<file path="config.mk">
export PLATFORM = ihp-sg13g2
export DESIGN_NAME = avg_pool_1d_bwd
export DESIGN_NICKNAME = d
export VERILOG_FILES = /design/src/rtl/avg_pool_pkg.sv /design/src/rtl/fxp_recip_scale.sv /design/src/rtl/avg_pool_1d_bwd.sv
export SDC_FILE = /design/constraint.sdc
export NUM_CORES = 1
export LEC_CHECK = 0
export BUFFER_PORTS_ARGS = -buffer_cell sg13g2_buf_2
export CORE_MARGIN = 20
export CORE_UTILIZATION = 46
export CTS_BUF_LIST = sg13g2_buf_2
export DETAILED_ROUTE_END_ITERATION = 8
export MAX_ROUTING_LAYER = Metal4
export PLACE_DENSITY = 0.8
export SLEW_MARGIN = 20
export SYNTH_ARGS = -nofsm -noshare
export SYNTH_HDL_FRONTEND = slang
export SYNTH_SLANG_ARGS = --single-unit
</file>
<file path="constraint.sdc">
create_clock -name clk -period 1.1 [get_ports clk]
set_clock_uncertainty 0.2 [all_clocks]
set_input_delay 0 -clock clk [delete_from_list [all_inputs] [get_ports clk]]
set_output_delay 0 -clock clk [all_outputs]
set_load 0.02 [all_outputs]
</file>
<file path="src/rtl/avg_pool_pkg.sv">
`default_nettype none
// ============================================================================
//  Module      : avg_pool_pkg
//  Description : Shared definitions for the average-pooling operators:
//                fixed-point fraction width, reciprocal helper and the
//                backward-pass state encoding.
//  Revision    : 1.0 - initial release
// ============================================================================
package avg_pool_pkg;

  // Fraction bits of the Q(DATA_W-16).16 gradient format.
  localparam int FRAC_W = 16;

  typedef enum logic [1:0] {
    IDLE = 2'd0,
    EMIT = 2'd1,
    TAIL = 2'd2
  } state_e;

  // round(2^FRAC_W / k), computed with integer add-half-then-divide.
  function automatic int unsigned recip(input int unsigned k);
    return ((32'd1 << FRAC_W) + (k >> 1)) / k;
  endfunction

endpackage
`default_nettype wire

</file>
<file path="src/rtl/fxp_recip_scale.sv">
`default_nettype none
// ============================================================================
//  Module      : fxp_recip_scale
//  Description : Combinational fixed-point divide-by-constant: multiplies a
//                signed sample by a Q0.16 reciprocal and shifts back down.
//                AVGPOOL_BWD_RND_EN defined   -> round half up (+2^15).
//                AVGPOOL_BWD_RND_EN undefined -> truncate toward -inf.
//  Revision    : 1.0 - initial release
// ============================================================================
module fxp_recip_scale
  import avg_pool_pkg::*;
#(
  parameter int DATA_W = 32,
  parameter int RECIP  = 16384
) (
  input  logic signed [DATA_W-1:0] data_i,
  output logic signed [DATA_W-1:0] data_o
);

  // Two guard bits above the exact product width absorb the rounding add.
  localparam int PW = DATA_W + FRAC_W + 2;
  localparam logic signed [PW-1:0] RECIP_EXT = PW'(RECIP);
`ifdef AVGPOOL_BWD_RND_EN
  localparam logic signed [PW-1:0] RND_TERM = PW'(2 ** (FRAC_W - 1));
`else
  localparam logic signed [PW-1:0] RND_TERM = '0;
`endif

  logic signed [PW-1:0] w_data_ext;
  logic signed [PW-1:0] w_prod;

  assign w_data_ext = {{(PW-DATA_W){data_i[DATA_W-1]}}, data_i};
  assign w_prod     = w_data_ext * RECIP_EXT;
  // |result| never exceeds |data_i|, so the narrowing cast cannot overflow.
  assign data_o     = DATA_W'((w_prod + RND_TERM) >>> FRAC_W);

endmodule
`default_nettype wire

</file>
<file path="src/rtl/avg_pool_1d_bwd.sv">
`default_nettype none
// ============================================================================
//  Module      : avg_pool_1d_bwd
//  Description : Streaming backward pass of non-overlapping 1D average
//                pooling. Each upstream gradient is scaled by 1/KERNEL and
//                replicated KERNEL times, followed by zero gradients for the
//                uncovered tail of the row. Valid/ready on both sides.
//                Optional macro: AVGPOOL_BWD_RND_EN (round-half-up scaling).
//  Revision    : 1.0 - initial release
// ============================================================================
module avg_pool_1d_bwd
  import avg_pool_pkg::*;
#(
  parameter int DATA_W = 32,
  parameter int KERNEL = 4,
  parameter int L_IN   = 16
) (
  input  logic              clk,
  input  logic              rst_n,
  input  logic              valid_in,
  output logic              ready_in,
  input  logic [DATA_W-1:0] input_data,
  output logic              valid_out,
  input  logic              ready_out,
  output logic [DATA_W-1:0] output_data,
  output logic              last_out,
  output logic              busy
);

  localparam int L_OUT  = L_IN / KERNEL;
  localparam int TAIL_N = L_IN - L_OUT * KERNEL;
  localparam int RECIP  = int'(recip(KERNEL));
  localparam int CW     = $clog2(KERNEL + 1);
  localparam int IW     = $clog2(L_OUT + 1);

  localparam logic [CW-1:0] REP_LAST  = CW'(KERNEL - 1);
  localparam logic [CW-1:0] TAIL_LAST = CW'((TAIL_N > 0) ? (TAIL_N - 1) : 0);
  localparam logic [IW-1:0] IDX_LAST  = IW'(L_OUT - 1);

  state_e            state_q, state_d;
  logic [DATA_W-1:0] data_q,  data_d;
  logic [CW-1:0]     rep_q,   rep_d;
  logic [CW-1:0]     tail_q,  tail_d;
  logic [IW-1:0]     idx_q,   idx_d;
  logic [DATA_W-1:0] w_scaled;

  fxp_recip_scale #(
    .DATA_W (DATA_W),
    .RECIP  (RECIP)
  ) u_scale (
    .data_i (input_data),
    .data_o (w_scaled)
  );

  assign busy = (state_q != IDLE);

  // Next-state, handshake and output decode for the replicate/tail sequencer.
  always_comb begin
    state_d     = state_q;
    data_d      = data_q;
    rep_d       = rep_q;
    tail_d      = tail_q;
    idx_d       = idx_q;
    ready_in    = 1'b0;
    valid_out   = 1'b0;
    output_data = '0;
    last_out    = 1'b0;

    case (state_q)
      IDLE: begin
        ready_in = 1'b1;
        if (valid_in) begin
          data_d  = w_scaled;
          rep_d   = '0;
          state_d = EMIT;
        end
      end

      EMIT: begin
        valid_out   = 1'b1;
        output_data = data_q;
        last_out    = (TAIL_N == 0) && (idx_q == IDX_LAST) && (rep_q == REP_LAST);
        // Open the input only on the final replica of a non-final element so
        // the next gradient can be loaded without a bubble.
        ready_in    = ready_out && (rep_q == REP_LAST) && (idx_q != IDX_LAST);
        if (ready_out) begin
          if (rep_q != REP_LAST) begin
            rep_d = rep_q + 1'b1;
          end else if (idx_q != IDX_LAST) begin
            idx_d = idx_q + 1'b1;
            rep_d = '0;
            if (valid_in) begin
              data_d = w_scaled;
            end else begin
              state_d = IDLE;
            end
          end else if (TAIL_N > 0) begin
            state_d = TAIL;
            tail_d  = '0;
          end else begin
            state_d = IDLE;
            idx_d   = '0;
          end
        end
      end

      TAIL: begin
        valid_out = 1'b1;
        last_out  = (tail_q == TAIL_LAST);
        if (ready_out) begin
          if (tail_q == TAIL_LAST) begin
            state_d = IDLE;
            idx_d   = '0;
          end else begin
            tail_d = tail_q + 1'b1;
          end
        end
      end

      default: begin
        state_d = IDLE;
      end
    endcase
  end

  // State and counter registers; reset discards any partial row.
  always_ff @(posedge clk or negedge rst_n) begin
    if (!rst_n) begin
      state_q <= IDLE;
      data_q  <= '0;
      rep_q   <= '0;
      tail_q  <= '0;
      idx_q   <= '0;
    end else begin
      state_q <= state_d;
      data_q  <= data_d;
      rep_q   <= rep_d;
      tail_q  <= tail_d;
      idx_q   <= idx_d;
    end
  end

endmodule
`default_nettype wire

</file>
<file path="ihp-sg13g2_excerpts/config.mk">
# From ihp-sg13g2/config.mk (excerpt)
# A value set with ?= is a default, which the design's own settings replace.
export DONT_USE_CELLS += \
sg13g2_lgcp_1 \
sg13g2_sighold \
sg13g2_slgcp_1 \
sg13g2_dfrbp_2
export IO_PLACER_V ?= Metal2
export IO_PLACER_H ?= Metal3
export CORE_MARGIN ?= 17.5
export PLACE_DENSITY ?= 0.65
export MIN_ROUTING_LAYER    ?= Metal2
export MAX_ROUTING_LAYER    ?= Metal5
</file>
<file path="ihp-sg13g2_excerpts/tech.lef">
# From ihp-sg13g2/lef/sg13g2_tech.lef (excerpt)
LAYER Metal2
  TYPE ROUTING ;
  DIRECTION VERTICAL ;
  PITCH 0.48 ;
  WIDTH 0.20 ;
END Metal2
LAYER Metal3
  TYPE ROUTING ;
  DIRECTION HORIZONTAL ;
  PITCH 0.42 ;
  WIDTH 0.20 ;
END Metal3
LAYER Metal4
  TYPE ROUTING ;
  DIRECTION VERTICAL ;
  PITCH 0.48 ;
  WIDTH 0.20 ;
END Metal4
LAYER Metal5
  TYPE ROUTING ;
  DIRECTION HORIZONTAL ;
  PITCH 0.42 ;
  WIDTH 0.20 ;
END Metal5
# From ihp-sg13g2/lef/sg13g2_stdcell.lef (excerpt)
SITE CoreSite
  CLASS CORE ;
  SIZE 0.48 BY 3.78 ;
END CoreSite
</file>
<file path="ihp-sg13g2_excerpts/setRC.tcl">
# From ihp-sg13g2/setRC.tcl (excerpt)
# Resistance in kohm and capacitance in pF, per um of wire. Final timing uses extracted values instead.
set_layer_rc -layer Metal2 -resistance 2.53519E-03 -capacitance 1.69121E-04
set_layer_rc -layer Metal3 -resistance 1.54329E-03 -capacitance 1.82832E-04
set_layer_rc -layer Metal4 -resistance 6.31424E-04 -capacitance 1.66454E-04
set_layer_rc -layer Metal5 -resistance 6.84051E-04 -capacitance 8.57431E-05
set_wire_rc -signal -resistance 2.07259E-03 -capacitance 1.73072E-04
set_wire_rc -clock -resistance 2.48603E-03 -capacitance 1.44812E-04
</file>
<file path="ihp-sg13g2_excerpts/cells.lib">
/* Parts of the Liberty data used for synthesis and timing (excerpt, values as in the source).
   Cells: for some kinds of gate, the type with the most total area after synthesis of run 1. Some
   cells of the worst setup path after synthesis of run 1 are included. Some of that path's arcs
   have their delay table, in full. Of an arc's conditions, only those that set its delay on the
   path are kept. Further tables are examples, with their first few index points only. Everything
   else is left out. */
/* ihp-sg13g2/lib/sg13g2_stdcell_typ_1p20V_25C.lib */
library (sg13g2_stdcell_typ_1p20V_25C) {
  delay_model : table_lookup;
  capacitive_load_unit (1,pf);
  leakage_power_unit : "1pW";
  time_unit : "1ns";
  voltage_unit : "1V";
  nom_temperature : 25;
  nom_voltage : 1.2;
  operating_conditions (sg13g2_stdcell_typ_1p20V_25C) {
    process : 1;
    temperature : 25;
    voltage : 1.2;
  }
  lu_table_template (TIMING_DELAY_7x7ds1) {
    variable_1 : input_net_transition;
    variable_2 : total_output_net_capacitance;
  }
  power_lut_template (passive_POWER_7x1ds1) {
    variable_1 : input_transition_time;
  }
  cell (sg13g2_and2_1) {
    area : 9.072;
    cell_leakage_power : 137.61;
    pin (X) {
      direction : "output";
      function : "(A*B)";
    }
    pin (A) {
      direction : "input";
      capacitance : 0.00254256;
    }
    pin (B) {
      direction : "input";
      capacitance : 0.00253612;
    }
  }
  cell (sg13g2_buf_8) {
    area : 23.5872;
    cell_leakage_power : 692.69;
    pin (X) {
      direction : "output";
      function : "A";
      timing () {
        related_pin : "A";
        timing_sense : positive_unate;
        timing_type : combinational;
        cell_rise (TIMING_DELAY_7x7ds1) {
          index_1 ("0.0186, 0.0966, 0.174, 0.3294, 0.6408, 1.263, 2.5074");
          index_2 ("0.001, 0.1872, 0.312, 0.5184, 0.864, 1.44, 2.4");
          values ( \
            "0.0558704, 0.128711, 0.172578, 0.244419, 0.365035, 0.565099, 0.898737", \
            "0.0936785, 0.167695, 0.211413, 0.283443, 0.403843, 0.604508, 0.938082", \
            "0.118276, 0.194256, 0.23788, 0.309986, 0.430223, 0.630608, 0.964049", \
            "0.153844, 0.234287, 0.277558, 0.348997, 0.468887, 0.668695, 1.00243", \
            "0.202884, 0.292883, 0.335451, 0.406911, 0.526009, 0.725633, 1.05896", \
            "0.269509, 0.377137, 0.419155, 0.489546, 0.608051, 0.806617, 1.13888", \
            "0.359444, 0.487487, 0.536873, 0.606497, 0.725066, 0.923544, 1.25452" \
          );
        }
      }
    }
    pin (A) {
      direction : "input";
      capacitance : 0.00856578;
    }
  }
  cell (sg13g2_dfrbpq_1) {
    area : 48.9888;
    cell_leakage_power : 510.516;
    pin (Q) {
      direction : "output";
      function : "IQ";
      timing () {
        related_pin : "CLK";
        timing_sense : non_unate;
        timing_type : rising_edge;
        cell_rise (TIMING_DELAY_7x7ds1) {
          index_1 ("0.0186, 0.0966, 0.174, 0.3294, 0.6408, 1.263, 2.5074");
          index_2 ("0.001, 0.0234, 0.039, 0.0648, 0.108, 0.18, 0.3");
          values ( \
            "0.156312, 0.221556, 0.264872, 0.336742, 0.456284, 0.655461, 0.98727", \
            "0.193883, 0.259702, 0.303134, 0.374646, 0.494267, 0.693571, 1.02603", \
            "0.219552, 0.28525, 0.328671, 0.400172, 0.519756, 0.718981, 1.05283", \
            "0.258003, 0.323679, 0.367198, 0.438686, 0.558207, 0.75734, 1.0894", \
            "0.313349, 0.378983, 0.422406, 0.494019, 0.613563, 0.812697, 1.14462", \
            "0.389671, 0.455303, 0.498808, 0.570266, 0.689911, 0.889149, 1.22102", \
            "0.492522, 0.55849, 0.601935, 0.673454, 0.793027, 0.992345, 1.32417" \
          );
        }
      }
    }
    pin (CLK) {
      direction : "input";
      capacitance : 0.00276968;
      internal_power () {
        rise_power (passive_POWER_7x1ds1) {
          index_1 ("0.0186, 0.0966, 0.174");
          values ( \
            "0.0110468, 0.0106605, 0.0106869" \
          );
        }
      }
    }
    pin (D) {
      direction : "input";
      capacitance : 0.00141962;
    }
    pin (RESET_B) {
      direction : "input";
      capacitance : 0.00508666;
    }
    ff (IQ,IQN) {
      clear : "RESET_B'";
      clocked_on : "CLK";
      next_state : "D";
    }
  }
  cell (sg13g2_mux2_1) {
    area : 18.144;
    cell_leakage_power : 246.339;
    pin (X) {
      direction : "output";
      function : "(!S*A0)+(S*A1)";
      timing () {
        related_pin : "S";
        timing_sense : negative_unate;
        timing_type : combinational;
        when : "(A0 * !A1)";
        cell_fall (TIMING_DELAY_7x7ds1) {
          index_1 ("0.0186, 0.0966, 0.174, 0.3294, 0.6408, 1.263, 2.5074");
          index_2 ("0.001, 0.0234, 0.039, 0.0648, 0.108, 0.18, 0.3");
          values ( \
            "0.138607, 0.204684, 0.240811, 0.299048, 0.395457, 0.555442, 0.821987", \
            "0.171992, 0.237997, 0.274246, 0.332492, 0.428918, 0.58914, 0.855724", \
            "0.193266, 0.259153, 0.295551, 0.353757, 0.450214, 0.610351, 0.876965", \
            "0.223782, 0.289763, 0.326061, 0.384371, 0.480781, 0.640974, 0.90745", \
            "0.268417, 0.334422, 0.370815, 0.429111, 0.525507, 0.685743, 0.952196", \
            "0.330238, 0.396961, 0.433315, 0.491585, 0.588106, 0.748273, 1.01484", \
            "0.412935, 0.481315, 0.517845, 0.576458, 0.672935, 0.833431, 1.0999" \
          );
        }
      }
    }
    pin (A0) {
      direction : "input";
      capacitance : 0.00278055;
    }
    pin (A1) {
      direction : "input";
      capacitance : 0.00288461;
    }
    pin (S) {
      direction : "input";
      capacitance : 0.00505031;
    }
  }
  cell (sg13g2_nand2b_1) {
    area : 9.072;
    cell_leakage_power : 128.618;
    pin (Y) {
      direction : "output";
      function : "!(!A_N*B)";
    }
    pin (A_N) {
      direction : "input";
      capacitance : 0.00224218;
    }
    pin (B) {
      direction : "input";
      capacitance : 0.00302537;
    }
  }
}
</file>
### Word-level counts from Yosys, hierarchy flattened

Cells that the tools add are included.

* magnitude comparators: 0
* bitwise logic cells: 1
* reduce and logical (&&, ||, !) cells: 14
* mux-type cells: 28
* $mul: 0
* eq/ne operators: 14
* shifts and indexed selects: 0
* div/mod/pow operators: 0
* $add $sub $neg: 3

Operators by type and width (count)
* two-way mux 32 bit: 5
* one-hot mux 32 bit (2 select lines): 1
* two-way mux 3 bit: 9
* two-way mux 2 bit: 7
* != test 2 bit, second input constant: 6
* one-hot mux 3 bit (2 select lines): 2
* adder 3 x 1 -> 3 bit, second input constant: 3
* AND reduction 4 bit: 2
* equality test 3 x 2 -> 1 bit, second input constant: 2
* != test 3 x 2 -> 1 bit, second input constant: 2
* != test 3 bit, second input constant: 2
* one-hot mux 2 bit (3 select lines): 1
* AND reduction 6 bit: 1
* nonzero test 2 bit: 3
* AND reduction 5 bit: 1
* one-hot mux 1 bit (2 select lines): 2
* logical AND 1 bit: 3
* logical NOT 3 bit: 1
* AND reduction 3 bit: 1
* equality test 2 x 1 -> 1 bit, second input constant: 1
* equality test 2 bit, second input constant: 1
* logical NOT 2 bit: 1
* OR reduction 2 bit: 1
* two-way mux 1 bit: 1
* inverter 1 bit: 1

* bits in registers: 43
* ROM bits: 0
* memories kept: 0
* latch bits: 0
* input bits: 36
* memory bits (writable): 0

### Depth between registers and ports, before layout

Gate-level depths: netlist of run 1.

* depth in word-level cells: 5
* depth in mapped cells: 6
* mapped depth without buffers: 4

### By module

Synthesis of run 1 repeated with hierarchy kept, for this count alone.

* cell total of the unflattened synthesis: 177
* area, all modules: 3512.7 µm²

By module, submodules not included
* avg_pool_1d_bwd: area each 3280.4 µm², seq. area each 1910.6 µm², instances 1, cells an instance 145
* fxp_recip_scale: area each 232.2 µm², seq. area each 0.0 µm², instances 1, cells an instance 32

### Worst setup path before layout of run 1

Ideal clock, no wire load.

* kind: register -> register
* start point: register rep_q[0]
* end point: register data_q[0]
* data arrival time: 0.859 ns
* path buffers: 1
* stages on the path, launching flop included: 6
* setup slack: -0.081 ns
* cell sequence: dfrbpq_1 > nand2_2 > o21ai_1 > nor2b_2 > buf_8 > mux2_1

* longest elaborated chain between the ends: 3

RTL lines
* start, declared: line avg_pool_1d_bwd.sv:42 `logic [CW-1:0] rep_q, rep_d;`
* start signal, assigned: line avg_pool_1d_bwd.sv:137 `rep_q <= rep_d;`
* != test 3 x 2 -> 1 bit: line avg_pool_1d_bwd.sv:87 `if (rep_q != REP_LAST) begin`
* != test 2 bit (no source line)
* AND reduction 4 bit (no source line)
* end signal, assigned: line avg_pool_1d_bwd.sv:136 `data_q <= data_d;`
* end, declared: line avg_pool_1d_bwd.sv:41 `logic [DATA_W-1:0] data_q, data_d;`

Every way passes these cells.
A chain may end at the register's enable or synchronous reset.

### Worst setup path after layout of run 1

* start point: register rep_q[2]
* end point: register data_q[8]

Same word-level chain as after synthesis.

### Use of the excerpt's cells after synthesis of run 1

Instances and area
* dfrbpq_1: count 37, area 1812.6 µm²
* mux2_1: count 30, area 544.3 µm²
* and2_1: count 32, area 290.3 µm²
* buf_8: count 4, area 94.3 µm²
* nand2b_1: count 3, area 27.2 µm²
* other types (19): count 29, area 273.9 µm²
* all cells: count 135, area 3042.7 µm²

### Worst setup path after synthesis of run 1, arc by arc

Ideal clock, no wire load.

* kind: register -> register
* clock arrival at the launching flip-flop: 0.0000 ns

Arcs
* dfrbpq_1: timing arc CLK->Q, transitions rise->rise, input transition 0.0000 ns, fanout 5, output load 0.0179 pF, cell delay 0.1964 ns, output arrival 0.1964 ns
* nand2_2: timing arc B->Y, transitions rise->fall, input transition 0.0819 ns, fanout 2, output load 0.0061 pF, cell delay 0.0652 ns, output arrival 0.2616 ns
* o21ai_1: timing arc A1->Y, transitions fall->rise, input transition 0.0400 ns, fanout 3, output load 0.0082 pF, cell delay 0.1254 ns, output arrival 0.3870 ns
* nor2b_2: timing arc B_N->Y, transitions rise->rise, input transition 0.1180 ns, fanout 3, output load 0.0261 pF, cell delay 0.1980 ns, output arrival 0.5850 ns
* buf_8: timing arc A->X, transitions rise->rise, input transition 0.1293 ns, fanout 10, output load 0.0510 pF, cell delay 0.1242 ns, output arrival 0.7091 ns
* mux2_1: timing arc S->X, transitions rise->fall, input transition 0.0430 ns, fanout 1, output load 0.0014 pF, cell delay 0.1503 ns, output arrival 0.8594 ns

* data arrival time: 0.8594 ns
* data required time: 0.7784 ns
* setup slack: -0.0811 ns

==> key figures, run 1 <==
Outcome
  – Status: complete, but fails checks
  – Failing checks: negative hold slack, negative setup slack

Logic synthesis
  – Largest cells by area after synthesis: dfrbpq_1 (60%), mux2_1 (18%), and2_1 (9.5%)
  – Synth warn: 1
  – Synth top area share: 0.596
  – Sequential share of the synthesized area: 0.596
  – Post-Syn Area: ~3000 um2
  – Area leader, netlist: dfrbpq_1
  – Synthesized Nets: 171
  – Distinct cell type count after synthesis: 24
  – Post-Syn Area per Cell: ~23 um2
  – Post-Syn Instances: about 140
  – #FFs+latches synth: 37

Placement
  – Hpwl dp: approximately 5.3 mm
  – Final RePlAce weighted congestion: roughly 0.70
  – PortBufs: just under 70

Global route
  – Initial antenna violation count: 0
  – Total grt overflow: 0
  – Wire length of the first global-routing pass: approximately 11 mm
  – Gr usage total: 0.100
  – Vias in the first global route: between 1500 and 2000
  – Largest net degree at the start of global routing: 9

Drt
  – Total wire length: roughly 8.0 mm
  – Post-DR vias/cell: 5.35
  – Metal4 wire length: about 100 um
  – DR vias: 1524
  – DRC violations left: 0
  – Routed wl Metal3: slightly above 3 mm
  – Routed WL per cell: 28.1 um
  – Initial DRC Count: 67
  – Metal2 wire length: 4.81 mm
  – TritonRoute pass-1 iters: 4
  – Post-route ant nets: 0

Timing
  – Hold Violations, Final: 1
  – Slew margin rel.: 0.911
  – Fin. max-slew vios: 0
  – Crit path time final: approximately 1.3 ns
  – Fin crit share: 1.18
  – Post-route setup slack: -0.200 ns
  – Fin Hold WS: -0.0508 ns
  – Final TNS setup: -6.05 ns
  – RSZ-0062 raised after global routing: true
  – Pins over their fanout limit: 0
  – Setup violators final: 47
  – Slew @ Worst Pin: about 0.22 ns
  – Max Fclk: 769 MHz

Floorplan
  – Die ar.: ~15000 um2
  – Die height: approximately 120 um
  – Starting Density: 0.496
  – Ports: a little over 70
  – # rows: 20
  – Core area: 6130 um2
  – Die span in x: 121 um
  – Tapcells: 0

Clock network
  – Clk sinks: 37
  – CTS Buf Count: 9
  – Clk slew on worst S/H paths: approximately 0.06 ns
  – Clk Latency, worst-skew pair: between 0.2 and 0.3 ns
  – CTS Root Cell: buf_2
  – CTS tree: built
  – H-tree levels: 3
  – Hold-fix buffers at CTS: 33
  – CTS Buffer Depth: 2

Worst setup path
  – FF-to-FF setup slack: -0.20 ns
  – Req. time, crit path: 1.03 ns
  – Reg-to-reg critical path endpoint: data_q[8]
  – Crit path from: rep_q[2]
  – Largest fanout on the critical path: 8
  – Crit. End Element: register
  – R2r worst-path depth: 6
  – R2r startpoint: rep_q[2]
  – Setup CP Type: reg -> reg
  – Worst Setup Start Kind: register
  – CP arrival: approximately 1.2 ns

Cells and area
  – Nets@finish: between 300 and 400
  – Fin util: 0.822
  – Diode count: 0
  – Share of post-route cells with drive strength above 1: 0.411
  – Area grow syn2layout: 65.8%

Worst hold path
  – Min-Delay Startpoint: ready_out
  – Hold Path Depth: 5
  – Hold endpoint: state_q[0]
  – Worst min path class: in -> reg

Power
  – VDD IR max: between 9 and 10 mV
  – Leak: between 0.1 and 0.15 uW
  – Final Total Pwr: around 7000 uW
  – Cell Pwr Density: roughly 1400 nW/um2

Run
  – Max capacitance violation total: 0
==> area by class of cell <==
class	count	area, um2
clock buffer	12	109
clock inverter	3	16.3
fill	218	1090
inverter	1	5.44
multi-input combinational	87	1120
sequential	37	1820
timing repair buffer	145	1980
==> layout by cell type, fill, tap and decap left out, types with 3 or more instances in the layout <==
cell / netlist / final
buf_16: 0 / 5
and2_2: 0 / 3
inv_1: 1 / 4
and2_1: 32 / 29
dfrbpq_2: 0 / 4
buf_2: 0 / 77
mux2_1: 30 / 30
buf_1: 6 / 22
dfrbpq_1: 37 / 33
dlygate4sd3_1: 0 / 33
buf_8: 4 / 19
==> state kept, by name (all words and copies together), names as in the netlist <==
signal,cells
data_q,30
idx_q,3
rep_q,3
state_q,1
==> worst max-delay path by stage <==
stage                  to  slack, ns  cells after the start
6_report        data_q[8]      -0.20                      6
3_5_place_dp   data_q[10]      -0.15                      5
2_1_floorplan   data_q[0]      -0.07                      5
4_1_cts        data_q[26]      -0.12                      6
3_3_place_gp    data_q[1]      -0.11                      5
5_1_grt         data_q[5]      -0.25                      6
==> power by group <==
part	total, uW	internal (uW)	switching [uW]
clock network	533	221	312
logic	3510	2090	1420
registers	2940	2700	237
total	6980	5020	1970
==> cell usage after synthesis (all sizes together) <==
master / instances
nand3: 1
or2: 1
xor2: 1
nand2: 4
nor3: 1
nor2b: 2
and3: 1
xnor2: 1
o21ai: 2
inv: 1
a22oi: 1
nand2b: 4
nor2: 2
and2: 32
dfrbpq: 37
a221oi: 1
buf: 10
a21oi: 2
mux2: 30
nand4: 1
==> worst max-delay path, stage by stage, from the launching register on <==
cell      delay (ns)
dfrbpq_1        0.19
nand2b_1        0.10
o21ai_1         0.14
nor2b_2         0.19
buf_2           0.11
buf_8           0.08
mux2_1          0.17
==> what timing repair did <==
action                                 in CTS  in global routing
gates resized for setup                    30                 24
setup buffers                              10                  5
pin swaps                                   3                  4
endpoints found under the hold margin      53                  1
setup endpoints to repair                  59                 68
==> metrics by stage <==
step / setup slack [ns] / hold slack (ns) / instances / area [um2]
3_3_place_gp: -0.108 / -0.0114 / 224 / 3800
6_report: -0.200 / -0.0508 / 285 / 5040
5_1_grt: -0.247 / -0.0620 / 285 / 5040
4_1_cts: -0.115 / -0.107 / 281 / 4760
3_5_place_dp: -0.151 / -0.0105 / 224 / 3800
2_1_floorplan: -0.0698 / -0.103 / 135 / 3050
==> logic make-up (layout without fill, tap and decap cells) <==
kind of cell           Yosys count  in the layout  synth area share
AO/OA/AOI/OAI                    6              6            0.0203
XOR/XNOR                         2              2           0.00954
buffers and inverters           11            161            0.0471
flip-flops                      37             37             0.596
multiplexers                    30             30             0.179
AND/OR/NAND/NOR                 49             49             0.148
==> per-layer routing <==
layer / part of all wire / global-route usage / up-vias
Metal1: - / - / 777
Metal2: 0.60 / 0.200 / 721
Metal3: 0.39 / 0.0997 / 26
Metal4: 0.012 / 0 / 0
Metal5: 0 / - / -
Power figures use the tool's default switching activity.
==> run 2: changes to the inputs <==
--- a/config.mk
+++ b/config.mk
@@ -10,7 +10,6 @@
 export CORE_UTILIZATION = 46
 export CTS_BUF_LIST = sg13g2_buf_2
 export DETAILED_ROUTE_END_ITERATION = 8
-export MAX_ROUTING_LAYER = Metal4
 export PLACE_DENSITY = 0.8
 export SLEW_MARGIN = 20
 export SYNTH_ARGS = -nofsm -noshare
==> run 2 against run 1 <==
Global-route usage fell by 2.8 points. Sequential power is essentially flat. Register-to-register slack is essentially flat. Critical path depth unchanged. Worst hold slack improved by 0.0096 ns. Core utilization grew 0.15 points. Clock power about the same. Largest power group unchanged. Fmax is 0.64% lower. The run still ends with negative hold slack, negative setup slack unresolved.
==> key figures, run 2 (synthesis results as in run 1) <==
Outcome
  – Status: complete, but fails checks
  – Failing checks: negative hold slack, negative setup slack

Worst setup path
  – Req. time, crit path: between 1 and 1.5 ns
  – Reg-to-reg critical path endpoint: data_q[8]
  – Crit. End Element: register
  – CP arrival: approximately 1.2 ns
  – R2r startpoint: rep_q[2]
  – WP buf/inv: 2
  – Worst Setup Start Kind: register
  – Family with the most delay on the worst path: simple AND/OR/NAND/NOR gates
  – FF-to-FF setup slack: -0.21 ns
  – Setup CP Type: reg -> reg
  – R2r worst-path depth: 6
  – Critical Path, Cell by Cell: nand2b_1 > o21ai_1 > nor2b_2 > buf_2 > buf_8 > mux2_1
  – Largest fanout on the critical path: 8
  – Slowest CP cell: dfrbpq_1
  – CP max stage delay: between 0.15 and 0.2 ns

Cells and area
  – Area grow syn2layout: 66.1%
  – Share of post-route cells with drive strength above 1: 0.413
  – Commonest non-fill, non-tap cell in the layout: buf_2
  – Top Registers: data_q x30, idx_q x3, rep_q x3
  – Most flops, register: data_q
  – Most frequent cells in the layout: buf_2 (77), dlygate4sd3_1 (33), dfrbpq_1 (32)
  – Max FFs per register: 30
  – Nets@finish: ~320
  – Diode count: 0

Timing
  – Crit path time final: 1.31 ns
  – Post-route setup slack: -0.208 ns
  – Fin crit share: 1.19
  – Pins over their fanout limit: 0
  – Hold Violations, Final: 1
  – Setup violators final: 48
  – RSZ-0062 raised after global routing: true
  – Slew @ Worst Pin: approximately 0.22 ns
  – Max Fclk: about 760 MHz
  – Fin Hold WS: -0.0412 ns
  – Fin. max-slew vios: 0
  – Slew margin rel.: 0.910

Drt
  – Total wire length: 8.12 mm
  – Initial DRC Count: a little under 90
  – Post-DR vias/cell: 5.37
  – TritonRoute pass-1 iters: 4
  – Routed WL per cell: 28.4 um
  – Post-route ant nets: 0
  – DRC violations left: 0
  – DR vias: between 1500 and 2000

Global route
  – Initial antenna violation count: 0
  – Total grt overflow: 0
  – Metal3 Usage GRT: 0.103
  – Vias in the first global route: 1566
  – Largest net degree at the start of global routing: 9
  – Layer carrying the most global-route usage: Metal2
  – Gr usage total: 0.0719
  – Metal2 Usage GRT: 0.196
  – Metal4 Resource Use GR: 0
  – Wire length of the first global-routing pass: roughly 11 mm

Clock network
  – H-tree levels: 3
  – CTS Buf Count: 9
  – Clk slew on worst S/H paths: roughly 0.060 ns
  – CTS tree: built
  – CTS Root Cell: buf_2
  – Clk Latency, worst-skew pair: ~0.25 ns
  – Clk sinks: 37
  – CTS Buffer Depth: 2
  – Hold-fix buffers at CTS: 33

Placement
  – Final RePlAce weighted congestion: between 0.5 and 0.6
  – Pre-CTS setup slack: -0.151 ns
  – PortBufs: roughly 70
  – Hpwl dp: 5.25 mm

Worst hold path
  – Worst min path class: in -> reg
  – Min-Delay Startpoint: ready_out
  – Hold endpoint: state_q[0]
  – Hold Path Depth: 5

Power
  – Flop pwr share: 0.420
  – Final Total Pwr: 7000 uW
  – Internal power: around 5000 uW
  – Leak: 0.125 uW
  – Cell Pwr Density: roughly 1400 nW/um2
  – VDD IR max: 8.57 mV
  – Gate power share: 0.504
  – Switching power: just under 2000 uW
  – Net Sw Frac: 0.283
  – Power share of the clock group: 0.076

Floorplan
  – Core area: a little over 6000 um2
  – # rows: 20
  – Die height: roughly 120 um
  – Starting Density: 0.496
  – Tapcells: 0
  – Ports: a little over 70
  – Die ar.: between 10000 and 15000 um2
  – Die span in x: ~120 um

Run
  – Max capacitance violation total: 0
==> run 2: layout make-up <==
type	count	area (um2)
clock buffer	12	109
clock inverter	3	16.3
fill	216	1080
inverter	1	5.44
multi-input combinational	87	1120
sequential	37	1820
timing repair buffer	146	1980
==> run 2: metal layers <==
metal	routed length [um]	vias up
Metal1	-	777
Metal2	4810	726
Metal3	3180	33
Metal4	137	0
Metal5	0	-
==> run 2: what timing repair did <==
| action | CTS | global route |
|---|---|---|
| pin swaps | 3 | 4 |
| endpoints found under the setup margin | 59 | 68 |
| setup buffers | 10 | 6 |
| gates resized for setup | 30 | 25 |
| hold endpoints to repair | 53 | 1 |
==> run 2: power groups by stage <==
stage                     Sequential [uW]  Combinational, uW  Clock [uW]
after floorplan                      2880               1620           0
after global placement               2920               2380           0
after detailed placement             2940               2450           0
after CTS                            2910               2990         542
after global routing                 2990               3730         596
final                                2940               3530         533
==> run 2: tightest hold or removal path, cell delays in order <==
cell and delay [ns]:
buf_2 0.06, nand2b_1 0.05, o21ai_1 0.09, buf_1 0.10, nand2_1 0.04
==> run 2: how the worst max path moves through the flow <==
| stage | slack, ns | end | cells past startpoint | from |
|---|---|---|---|---|
| floorplan | -0.07 | data_q[0] | 5 | rep_q[2] |
| global placement | -0.11 | data_q[1] | 5 | rep_q[2] |
| detailed placement | -0.15 | data_q[10] | 5 | rep_q[2] |
| CTS | -0.12 | data_q[26] | 6 | rep_q[2] |
| global route | -0.24 | data_q[5] | 6 | rep_q[0] |
| finish | -0.21 | data_q[8] | 6 | rep_q[2] |
==> run 2: through the flow <==
step	util	area, um2	hold slack [ns]	std cells	setup TNS (ns)
global placement	0.619	3800	-0.0114	224	-2.63
CTS	0.776	4760	-0.107	281	-3.47
finish	0.824	5050	-0.0412	286	-6.34
floorplan	-	3050	-0.103	135	-2.10
detailed placement	0.619	3800	-0.0105	224	-3.78
global route	0.824	5050	-0.0679	286	-8.80
==> run 3: changes to the inputs <==
--- a/config.mk
+++ b/config.mk
@@ -15,3 +15,4 @@
 export SYNTH_ARGS = -nofsm -noshare
 export SYNTH_HDL_FRONTEND = slang
 export SYNTH_SLANG_ARGS = --single-unit
+export TNS_END_PERCENT = 30
==> run 3 against run 2 <==
The flow still finishes with violations (negative hold slack, negative setup slack). Via count down 5.9%. Clock power about the same. Sequential power about the same. First-iteration DRC count is 45% lower. Critical path depth unchanged. Final cell count shrank 1.7%. Critical path type unchanged. Critical endpoint unchanged. Largest cell class is now sequential cells.
==> key figures, run 3 (synthesis results as in run 1) <==
Placement
  – Hpwl dp: 5.25 mm
  – PortBufs: 69
  – Final RePlAce weighted congestion: approximately 0.56

Timing
  – Fin. max-slew vios: 0
  – Slew @ Worst Pin: roughly 0.22 ns
  – Setup violators final: 44
  – Fin crit share: 1.12
  – Max Fclk: roughly 800 MHz
  – Final TNS setup: -3.67 ns
  – Slew margin rel.: 0.914
  – Pins over their fanout limit: 0
  – Crit path time final: about 1.2 ns
  – Hold Violations, Final: 1
  – Post-route setup slack: -0.132 ns
  – RSZ-0062 raised after global routing: true
  – Fin Hold WS: -0.0346 ns

Cells and area
  – Diode count: 0
  – Max FFs per register: 30
  – Most frequent cells in the layout: buf_2 (83), dfrbpq_1 (33), dlygate4sd3_1 (33)
  – Share of post-route cells with drive strength above 1: 0.406
  – Commonest non-fill, non-tap cell in the layout: buf_2
  – Most flops, register: data_q
  – Nets@finish: about 310
  – Area grow syn2layout: 59.0%
  – Top Registers: data_q x30, idx_q x3, rep_q x3

Worst hold path
  – Hold endpoint: state_q[0]
  – Min-Delay Startpoint: ready_out
  – Worst min path class: in -> reg
  – Hold Path Depth: 6

Global route
  – Vias in the first global route: around 1600
  – Gr usage total: 0.0724
  – Largest net degree at the start of global routing: 9
  – Initial antenna violation count: 0
  – Total grt overflow: 0
  – Wire length of the first global-routing pass: roughly 11 mm

Worst setup path
  – Reg-to-reg critical path endpoint: data_q[8]
  – CP arrival: ~1.2 ns
  – Setup CP Type: reg -> reg
  – Largest fanout on the critical path: 8
  – Worst Setup Start Kind: register
  – Crit. End Element: register
  – Req. time, crit path: just over 1 ns
  – FF-to-FF setup slack: -0.13 ns
  – R2r startpoint: rep_q[2]
  – R2r worst-path depth: 6

Clock network
  – Clk sinks: 37
  – CTS Buffer Depth: 2
  – CTS tree: built
  – Clk Latency, worst-skew pair: roughly 0.25 ns
  – H-tree levels: 3
  – CTS Root Cell: buf_2
  – Clk slew on worst S/H paths: roughly 0.06 ns
  – CTS Buf Count: 9
  – Hold-fix buffers at CTS: 33

Power
  – Leak: approximately 0.13 uW
  – Net Sw Frac: 0.284
  – Switching power: 1880 uW
  – Final Total Pwr: 6640 uW
  – VDD IR max: 9.64 mV
  – Flop pwr share: 0.440
  – Cell Pwr Density: between 1000 and 1500 nW/um2
  – Power share of the clock group: 0.080
  – Gate power share: 0.480
  – Internal power: roughly 4800 uW

Drt
  – Total wire length: around 7.6 mm
  – Routed WL per cell: between 20 and 30 um
  – TritonRoute pass-1 iters: 4
  – Metal2 wire length: 4.51 mm
  – Initial DRC Count: 48
  – Routed wl Metal3: a little over 3 mm
  – Post-route ant nets: 0
  – DR vias: between 1000 and 1500
  – DRC violations left: 0
  – Post-DR vias/cell: ~5.1
  – Metal4 wire length: around 52 um

Outcome
  – Failing checks: negative hold slack, negative setup slack
  – Status: complete, but fails checks

Floorplan
  – Starting Density: 0.496
  – Die height: about 120 um
  – Ports: 72
  – # rows: 20
  – Core area: approximately 6100 um2
  – Die span in x: between 100 and 150 um
  – Tapcells: 0
  – Die ar.: 14700 um2

Run
  – Max capacitance violation total: 0
## run 3: area by class of cell
| type | count | area [um2] |
|---|---|---|
| Sequential cell | 37 | 1820 |
| Fill cell | 245 | 1300 |
| Timing Repair Buffer | 141 | 1780 |
| Clock inverter | 3 | 16.3 |
| Multi-Input combinational cell | 87 | 1110 |
| Clock buffer | 12 | 109 |
| Inverter | 1 | 5.44 |
## run 3: power groups by stage
stage	clock network [uW]	registers (uW)	logic, uW
finish	531	2920	3180
global route	597	2970	3380
CTS	542	2910	2940
detailed placement	0	2940	2450
global placement	0	2920	2380
floorplan	0	2880	1620
## run 3: worst max-delay path, cell delays in order, from the launching register on
cell and delay, ns:
dfrbpq_1 0.19, nand2b_1 0.08, o21ai_1 0.11, nor2b_2 0.17, buf_2 0.11, buf_8 0.08
mux2_1 0.17
## run 3: worst max path at each step
| stage | start | cells past startpoint | endpoint |
|---|---|---|---|
| finish | rep_q[2] | 6 | data_q[8] |
| global route | rep_q[0] | 6 | data_q[8] |
| CTS | rep_q[2] | 6 | data_q[26] |
| detailed placement | rep_q[2] | 5 | data_q[10] |
| global placement | rep_q[2] | 5 | data_q[1] |
| floorplan | rep_q[2] | 5 | data_q[0] |
## run 3: repair_timing
| item | 4_1_cts | 5_1_grt |
|---|---|---|
| setup buffers | 9 | 0 |
| pin swaps | 2 | 3 |
| endpoints found under the setup margin | 59 | 67 |
| hold endpoints to repair | 53 | 1 |
| resized for setup | 28 | 12 |
## run 3: per-stage QoR
| step | utilization | setup WS [ns] | instances | instance area [um2] | hold slack, ns |
|---|---|---|---|---|---|
| after floorplan | - | -0.0698 | 135 | 3050 | -0.103 |
| after global placement | 0.619 | -0.108 | 224 | 3800 | -0.0114 |
| after detailed placement | 0.619 | -0.151 | 224 | 3800 | -0.0105 |
| after global routing | 0.789 | -0.185 | 281 | 4840 | -0.0507 |
| after CTS | 0.772 | -0.115 | 281 | 4730 | -0.0502 |
| final | 0.789 | -0.132 | 281 | 4840 | -0.0346 |
## run 3: metal layers
layer   up-vias  share of wire  GRT usage
Metal5        -              0          0
Metal4        0         0.0069          0
Metal3       12           0.40      0.100
Metal2      669           0.60      0.202
Metal1      765              -          -
